$ cat src/rtl/s_mod_reduce.sv
// rtl/s_mod_reduce.sv - restoring shift-subtract reducer R = {Hreg,Lreg} mod N, one product bit per clock
// Optional quotient output Q is built when SMOD_QUOTIENT_EN is defined.
module s_mod_reduce #(
    parameter int BIT = 8
) (
    input  logic           clk,
    input  logic           rst_n,
    input  logic           start,
    input  logic [BIT:0]   Hreg,
    input  logic [BIT-1:0] Lreg,
    input  logic [BIT-1:0] N,
    output logic           busy,
    output logic           done,
    output logic           err,
    output logic [BIT-1:0] R
`ifdef SMOD_QUOTIENT_EN
    ,
    output logic [2*BIT:0] Q
`endif
);

    localparam int PW = 2 * BIT + 1;
    localparam int CW = $clog2(PW + 1);

    typedef enum logic [1:0] {IDLE, RUN, FIN} state_t;

    state_t         state_q, state_d;
    logic [PW-1:0]  p_q, p_d;
    logic [BIT-1:0] n_q, n_d;
    logic [BIT-1:0] rem_q, rem_d;
    logic [CW-1:0]  cnt_q, cnt_d;
    logic [BIT-1:0] r_q, r_d;
    logic           err_q, err_d;
`ifdef SMOD_QUOTIENT_EN
    logic [PW-1:0]  quo_q, quo_d;
`endif

    // rem < N holds after every step, so the stored remainder needs only BIT bits;
    // the shifted trial value t carries the extra bit.
    logic [BIT:0]   t;
    logic           ge;
    logic [BIT-1:0] diff;
    logic           n_zero;

    assign t      = {rem_q, p_q[PW-1]};
    assign ge     = (t >= {1'b0, n_q});
    assign diff   = t[BIT-1:0] - n_q;
    assign n_zero = (n_q == '0);

    always_comb begin
        state_d = state_q;
        p_d     = p_q;
        n_d     = n_q;
        rem_d   = rem_q;
        cnt_d   = cnt_q;
        r_d     = r_q;
        err_d   = err_q;
`ifdef SMOD_QUOTIENT_EN
        quo_d   = quo_q;
`endif
        case (state_q)
            IDLE: begin
                if (start) begin
                    p_d     = {Hreg, Lreg};
                    n_d     = N;
                    rem_d   = '0;
                    r_d     = '0;
                    err_d   = 1'b0;
`ifdef SMOD_QUOTIENT_EN
                    quo_d   = '0;
`endif
                    // A zero modulus spends one idle busy cycle so done timing stays uniform.
                    cnt_d   = (N == '0) ? CW'(1) : CW'(PW);
                    state_d = RUN;
                end
            end
            RUN: begin
                cnt_d = cnt_q - CW'(1);
                if (!n_zero) begin
                    rem_d = ge ? diff : t[BIT-1:0];
                    p_d   = {p_q[PW-2:0], 1'b0};
`ifdef SMOD_QUOTIENT_EN
                    quo_d = {quo_q[PW-2:0], ge};
`endif
                end
                if (cnt_q == CW'(1)) begin
                    err_d   = n_zero;
                    r_d     = n_zero ? '0 : (ge ? diff : t[BIT-1:0]);
                    state_d = FIN;
                end
            end
            FIN: begin
                state_d = IDLE;
            end
            default: begin
                state_d = IDLE;
            end
        endcase
    end

    always_ff @(posedge clk or negedge rst_n) begin
        if (!rst_n) begin
            state_q <= IDLE;
            p_q     <= '0;
            n_q     <= '0;
            rem_q   <= '0;
            cnt_q   <= '0;
            r_q     <= '0;
            err_q   <= 1'b0;
`ifdef SMOD_QUOTIENT_EN
            quo_q   <= '0;
`endif
        end else begin
            state_q <= state_d;
            p_q     <= p_d;
            n_q     <= n_d;
            rem_q   <= rem_d;
            cnt_q   <= cnt_d;
            r_q     <= r_d;
            err_q   <= err_d;
`ifdef SMOD_QUOTIENT_EN
            quo_q   <= quo_d;
`endif
        end
    end

    assign busy = (state_q == RUN);
    assign done = (state_q == FIN);
    assign R    = r_q;
    assign err  = err_q;
`ifdef SMOD_QUOTIENT_EN
    assign Q    = quo_q;
`endif

endmodule

$ cat config.mk
export PLATFORM = ihp-sg13g2
export DESIGN_NAME = s_mod_reduce
export DESIGN_NICKNAME = d
export VERILOG_FILES = /design/src/rtl/s_mod_reduce.sv
export SDC_FILE = /design/constraint.sdc
export NUM_CORES = 1
export LEC_CHECK = 0
export BUFFER_PORTS_ARGS = -buffer_cell sg13g2_buf_4
export CAP_MARGIN = 30
export CORE_MARGIN = 24
export CORE_UTILIZATION = 55
export CTS_BUF_LIST = sg13g2_buf_8
export DETAILED_ROUTE_END_ITERATION = 7
export GPL_ROUTABILITY_DRIVEN = 1
export PLACE_DENSITY = 0.8
export SYNTH_ARGS = -nofsm -noshare
export SYNTH_HDL_FRONTEND = slang
export SYNTH_SLANG_ARGS = --single-unit
export TNS_END_PERCENT = 100
$ cat constraint.sdc
create_clock -name clk -period 3.3 [get_ports clk]
set_input_delay 0.165 -clock clk [delete_from_list [all_inputs] [get_ports clk]]
set_output_delay 0.165 -clock clk [all_outputs]
set_load 0.02 [all_outputs]
==> metrics.md, run 1 <==
| Metric | Value |
|---|---|
| Final global-route overflow total | 0 |
| Die area | 20260 um^2 |
| Power, Total | 2.782 mW |
| Mapped Cells | 306 |
| Hpwl dp | 7127 um |
| Critical Path End | R[0] |
| CTS tree | done |
| Routed WL | 9076 um |
| Max Buffers Root-to-Sink | 2 |
| Metal4 usage | 0% |
| Via count | 2240 |
| Die width | 142.3 um |
| Vias in the first global route | 2345 |
| CP Capture Type | register |
| Gr usage total | 6.567% |
| Final setup vio count | 0 |
| Setup CP Type | register to register |
| Switching portion of total power | 32.26% |
| CP arrival | 1590 ps |
| P_leak | 210.2 nW |
| Ports | 39 |
| Reg2Reg Setup Slack | 1740 ps |
| Synth Register Bits | 49 |
| Status | completed |
| Gr busiest metal | Metal2 |
| Sw power | 897.5 uW |
| Fin nets | 391 |
| Rows | 24 |
| GPL Wtd Cong | 0.4645 |
| Worst-Margin Slew | 513.0 ps |
| Pwr dens | 486.2 nW/um^2 |
| Core Area | 8535 um^2 |
| Initial DRC Count | 123 |
| Clock power frac | 13.1% |
| Share of total power in combinational logic | 39.5% |
| Crit share post-route | 47.34% |
| Max-fanout violation count | 0 |
| DR DRC count | 0 |
| Post-route ant nets | 0 |
| CTS Root Cell | buf_8 |
| R2R cell count | 9 |
| Peak supply drop | 5.731 mV |
| FF-to-FF Start | n_q[4] |
| Register share of total power | 47.4% |
| IO Port Bufs | 38 |
| Worst min path class | input port to register |
| CTS H-tree lvls | 3 |
| RSZ-0062 raised after global routing | no |
| Final setup TNS | 0 ps |
| Critical path launch point | n_q[4] |
| Routing usage on Metal3 | 10.00% |
| Die height | 142.3 um |
| WP data required | 3330 ps |
| Post-CTS Setup Bufs | 0 |
| Maxcap violations | 0 |
| Synth-to-Final Area Change | 16.94% |
| Mapped cell area | 4893 um^2 |
| Final Hold Viols | 0 |
| Total of warnings raised by yosys | 1 |
| Cts hold-fix bufs | 0 |
| Number of diodes | 0 |
| Crit start category | register |
| Skew final | 4.763 ps |
| DRT Pass-1 Iters | 4 |
| Critical path fanouts, max | 7 |
| Hold Path Cell Cnt | 3 |
| Final instance area | 5723 um^2 |
| CTS buffer count | 9 |
| Tapcells | 0 |
| First-pass GRT wire length | 14880 um |
| CTS sink cnt | 49 |
| Clk Latency, worst-skew pair | 170 ps |
| Area after DPL | 5472 um^2 |
| Vias/cell | 6.087 |
| DR WL/cell | 24.66 um |
| Initial Util | 57.33% |
| Fraction of layout cells with a size suffix above 1 | 16.58% |
| Syn Nets | 334 |
| Final core occ | 67.05% |
| Max Transition Viols Final | 0 |
| Largest net degree at the start of global routing | 9 |
| Post-layout minimum cycle time | 1562 ps |
| Relative slew slack | 79.54% |
| Post-cts resize count | 0 |
| Seq/Total Area, Yosys | 49.06% |
| Internal | 1.885 mW |
| WHS | 156.4 ps |
| Yosys cell types | 36 |
| Worst-path clk slew | 30 ps |
| Fmax | 640.1 MHz |
| Initial antenna violation count | 0 |
| Fillcell total | 433 |
| Syn avg cell area | 15.99 um^2 |
| GR Util Metal2 | 17.10% |
| R2R Path End | R[0] |
[routing by layer]
| metal | routed length (um) | share of wire [%] | vias to the layer above |
|---|---|---|---|
| Metal1 | - | - | 1205 |
| Metal2 | 4992 | 55 | 990 |
| Metal3 | 3809 | 42 | 45 |
| Metal4 | 274 | 3.0 | 0 |
| Metal5 | 0 | 0 | - |
[worst max-delay path, cell delays in order (launching register included)]
cell and delay (ps):
dfrbpq_1 250, nand2b_2 180, a21oi_2 90, nor4_2 170
o21ai_1 120, nand2_2 100, buf_1 160, nor2_1 60
xnor2_1 140, o21ai_1 140
[kinds of logic (layout without fill, tap and decap cells)]
family          Yosys count  in the layout  synth area share, %
flops                    49             49                49.06
simple gates            138            138                25.47
xor+xnor                  9              9                2.670
mux                      10             10                3.745
buf+inv                  25             87                3.893
compound gates           75             75                15.16
[worst min path at each step]
stage	slack (ps)	from	end
finish	160	N[0]	n_q[0]
global route	140	N[0]	n_q[0]
CTS	150	N[0]	n_q[0]
detailed placement	280	p_q[1]	p_q[1]
global placement	270	p_q[15]	p_q[15]
floorplan	260	rst_n	R[0]
[cells in the mapped netlist]
cell type | count | share of area, %
a21o_1 | 6 | 1.6
a21oi_1 | 22 | 4.1
a21oi_2 | 4 | 1.2
a221oi_1 | 2 | 0.59
a22oi_1 | 4 | 0.89
and2_1 | 20 | 3.7
and3_1 | 4 | 1.0
buf_1 | 10 | 1.5
buf_4 | 2 | 0.59
buf_8 | 1 | 0.48
dfrbpq_1 | 49 | 49
inv_1 | 12 | 1.3
mux2_1 | 9 | 3.3
mux2_2 | 1 | 0.41
nand2_1 | 39 | 5.8
nand2_2 | 1 | 0.22
nand2b_1 | 9 | 1.7
nand2b_2 | 1 | 0.30
nand3_1 | 6 | 1.1
nand3b_1 | 3 | 0.78
nand4_1 | 3 | 0.67
nor2_1 | 20 | 3.0
nor2_2 | 1 | 0.22
nor2b_1 | 7 | 1.3
nor2b_2 | 2 | 0.52
nor3_1 | 8 | 1.5
nor3_2 | 1 | 0.33
nor4_1 | 5 | 1.1
nor4_2 | 1 | 0.44
o21ai_1 | 37 | 6.9
or2_1 | 2 | 0.37
or3_1 | 1 | 0.26
or3_2 | 2 | 0.59
or4_1 | 2 | 0.59
xnor2_1 | 8 | 2.4
xor2_1 | 1 | 0.30
[layout make-up]
type	count	area [um^2]	area share [%]
clock buffers	9	212.3	3.710
clock inverters	7	38.10	0.6658
inverters	12	65.32	1.141
multi-input cells	232	2302	40.23
flip-flops and latches	49	2400	41.95
repair buffers	59	704.0	12.30
[power by group through the flow]
stage / clock network (mW) / logic, mW / registers [mW]
3_3_place_gp: 0 / 1.06 / 1.32
6_report: 0.363 / 1.10 / 1.32
5_1_grt: 0.394 / 1.22 / 1.35
2_1_floorplan: 0 / 0.845 / 1.30
4_1_cts: 0.369 / 1.10 / 1.32
3_5_place_dp: 0 / 1.08 / 1.33
[cells in the final DEF (no fill, tap or decap), types with 2 or more instances in the layout]
cell / n
dfrbpq_1: 49
nand2_1: 39
buf_4: 38
o21ai_1: 37
a21oi_1: 22
buf_1: 21
nor2_1: 20
and2_1: 20
inv_1: 19
nand2b_1: 9
mux2_1: 9
buf_8: 9
xnor2_1: 8
nor3_1: 8
nor2b_1: 7
nand3_1: 6
a21o_1: 6
nor4_1: 5
a21oi_2: 4
and3_1: 4
a22oi_1: 4
nand3b_1: 3
nand4_1: 3
nor2b_2: 2
or3_2: 2
or2_1: 2
or4_1: 2
a221oi_1: 2
[registers in the layout (all words and copies together), names as in the netlist]
name and cells:
p_q 17, err 1, R 8, rem_q 8, n_q 8, cnt_q 5
state_q 2
[per-stage QoR]
stage / instances / setup slack, ps
3_3_place_gp: 352 / 1824
2_1_floorplan: 306 / 2039
5_1_grt: 368 / 1576
4_1_cts: 368 / 1714
6_report: 368 / 1738
3_5_place_dp: 352 / 1747
Note: power is estimated with default switching activity, not from simulation.
==> run 2, diff against run 1 <==
Settings changed: CORE_UTILIZATION 55 to 53, PLACE_DENSITY 0.8 to 0.81.
Clock period 3.3 ns to 1.35 ns, I/O delays scaled along.
==> run 2 against run 1 <==
Effect of this change: fmax increased by 18%; cell count increased by 7.9%; highest routed layer unchanged; core utilization increased by 1.9 points; via count increased by 7.4%; sequential share of layout area decreased by 1.8 points; register-to-register slack got worse by 1700 ps; routed wire length increased by 2.8%; total power increased to 2.6 times the previous value; clock power increased by 140%.
==> metrics.md, run 2 (same netlist as run 1, synthesis figures left out) <==
| Metric | Value |
|---|---|
| Status | completed |
| Max reg flops | 17 |
| Die area | 20760 um^2 |
| Final global-route overflow total | 0 |
| Number of diodes | 0 |
| GPL Wtd Cong | 0.4808 |
| Fraction of layout cells with a size suffix above 1 | 20.91% |
| RSZ-0062 raised after global routing | yes |
| Crit share post-route | 97.86% |
| Rows | 24 |
| Tapcells | 0 |
| Initial DRC Count | 157 |
| Initial Util | 56.19% |
| Skew final | 3.523 ps |
| IO Port Bufs | 38 |
| Ports | 39 |
| Synth-to-Final Area Change | 22.73% |
| Register share of total power | 44.7% |
| Reg2Reg Setup Slack | 30 ps |
| Clock power frac | 12.5% |
| Largest net degree at the start of global routing | 9 |
| Max Buffers Root-to-Sink | 2 |
| Most frequent cells in the layout | dfrbpq_1 (42), buf_4 (39), buf_1 (39) |
| Hpwl dp | 7260 um |
| Final setup vio count | 0 |
| Fin nets | 420 |
| Hold EP | n_q[5] |
| Pre-CTS WS | 11.31 ps |
| CTS H-tree lvls | 3 |
| Fmax | 757.0 MHz |
| Critical path fanouts, max | 8 |
| Vias/cell | 6.058 |
| FF-to-FF Start | n_q[2] |
| CP Capture Type | register |
| Peak supply drop | 9.258 mV |
| DR DRC count | 0 |
| Post-route ant nets | 0 |
| CTS Root Cell | buf_8 |
| Core Area | 8709 um^2 |
| Sw power | 2.273 mW |
| Gr usage total | 6.122% |
| Final Hold Viols | 0 |
| Relative slew slack | 91.04% |
| Worst-path clk slew | 30 ps |
| Internal | 4.848 mW |
| Share of total power in combinational logic | 42.9% |
| CTS buffer count | 9 |
| Worst min-delay path startpoint | N[5] |
| Setup CP Type | register to register |
| Most common cell after layout, fill and taps aside | dfrbpq_1 |
| Via count | 2405 |
| Pwr dens | 1186 nW/um^2 |
| Power, Total | 7.121 mW |
| CTS sink cnt | 49 |
| Fillcell total | 408 |
| Initial antenna violation count | 0 |
| CP arrival | 1370 ps |
| Clk Latency, worst-skew pair | 170 ps |
| CTS tree | done |
| First-pass GRT wire length | 14540 um |
| Vias in the first global route | 2381 |
| Max Transition Viols Final | 0 |
| Maxcap violations | 0 |
| R2R Path End | rem_q[7] |
| DR WL/cell | 23.49 um |
| Hold Path Cell Cnt | 3 |
| Crit start category | register |
| Worst min path class | input port to register |
| Final WS setup | 28.92 ps |
| Post-layout minimum cycle time | 1321 ps |
| WP data required | 1400 ps |
| Die width | 144.1 um |
| R2R cell count | 10 |
| Max-fanout violation count | 0 |
| Worst-Margin Slew | 224.7 ps |
| Routed WL | 9326 um |
| Die height | 144.1 um |
| P_leak | 211.8 nW |
| Switching portion of total power | 31.91% |
| Most flop-heavy register | p_q |
| DRT Pass-1 Iters | 4 |
[run 2: changes by cell type in the layout (fill, tap and decap cells not counted), sizes merged]
cell  before  now
buf       68   97
[run 2: layer usage]
metal   global-route usage, %  up-vias  routed length (um)
Metal1                      -     1268                   -
Metal2                  14.95     1089                4931
Metal3                  10.07       48                4148
Metal4                      0        0                 246
Metal5                      0        -                   0
[run 2: cell type report]
| type | instances | area (um^2) | share of cell area, % |
|---|---|---|---|
| Inverter | 12 | 65.32 | 1.088 |
| Clock inverter | 7 | 38.10 | 0.6344 |
| Multi-Input combinational cell | 232 | 2322 | 38.67 |
| Timing Repair Buffer | 88 | 954.4 | 15.89 |
| Sequential cell | 49 | 2413 | 40.18 |
| Clock buffer | 9 | 212.3 | 3.535 |
[run 2: repair_timing]
action / in CTS / in global routing
setup buffers: 0 / 7
setup endpoints to repair: 0 / 27
hold buffers: 0 / 0
resized for setup: 0 / 12
hold endpoints to repair: 0 / 0
[run 2: worst max-delay path, stage by stage, from the launching register on]
cell and delay (ps):
dfrbpq_2 200, nor2b_1 100, a21oi_1 110, a21oi_2 60
o21ai_1 170, nand2_2 130, buf_8 110, buf_2 80
o21ai_1 90, a22oi_1 80, o21ai_1 100
[run 2: power groups by stage]
stage | Clock [mW] | Sequential, mW | Combinational, mW
after CTS | 0.900 | 3.16 | 2.95
final | 0.887 | 3.18 | 3.05
after detailed placement | 0 | 3.18 | 2.93
after global placement | 0 | 3.16 | 2.87
after floorplan | 0 | 3.18 | 2.07
after global routing | 0.960 | 3.23 | 3.36
[run 2: through the flow]
step           util (%)  TNS [ps]  hold slack [ps]  area, um^2  instances
6_report          68.96         0            57.81        6006        397
3_5_place_dp      65.10         0            235.0        5670        374
3_3_place_gp      65.10         0            235.6        5670        374
2_1_floorplan         -         0            163.1        4893        306
4_1_cts           67.98         0            47.35        5920        390
5_1_grt           68.96    -247.0            49.50        6006        397
[run 2: worst max-delay path by stage]
stage | to | start | cells after the start
4_1_cts | rem_q[7] | n_q[5] | 9
5_1_grt | rem_q[7] | n_q[2] | 10
6_report | rem_q[7] | n_q[2] | 10
2_1_floorplan | R[6] | n_q[4] | 8
3_5_place_dp | rem_q[7] | n_q[1] | 10
3_3_place_gp | rem_q[7] | n_q[5] | 9
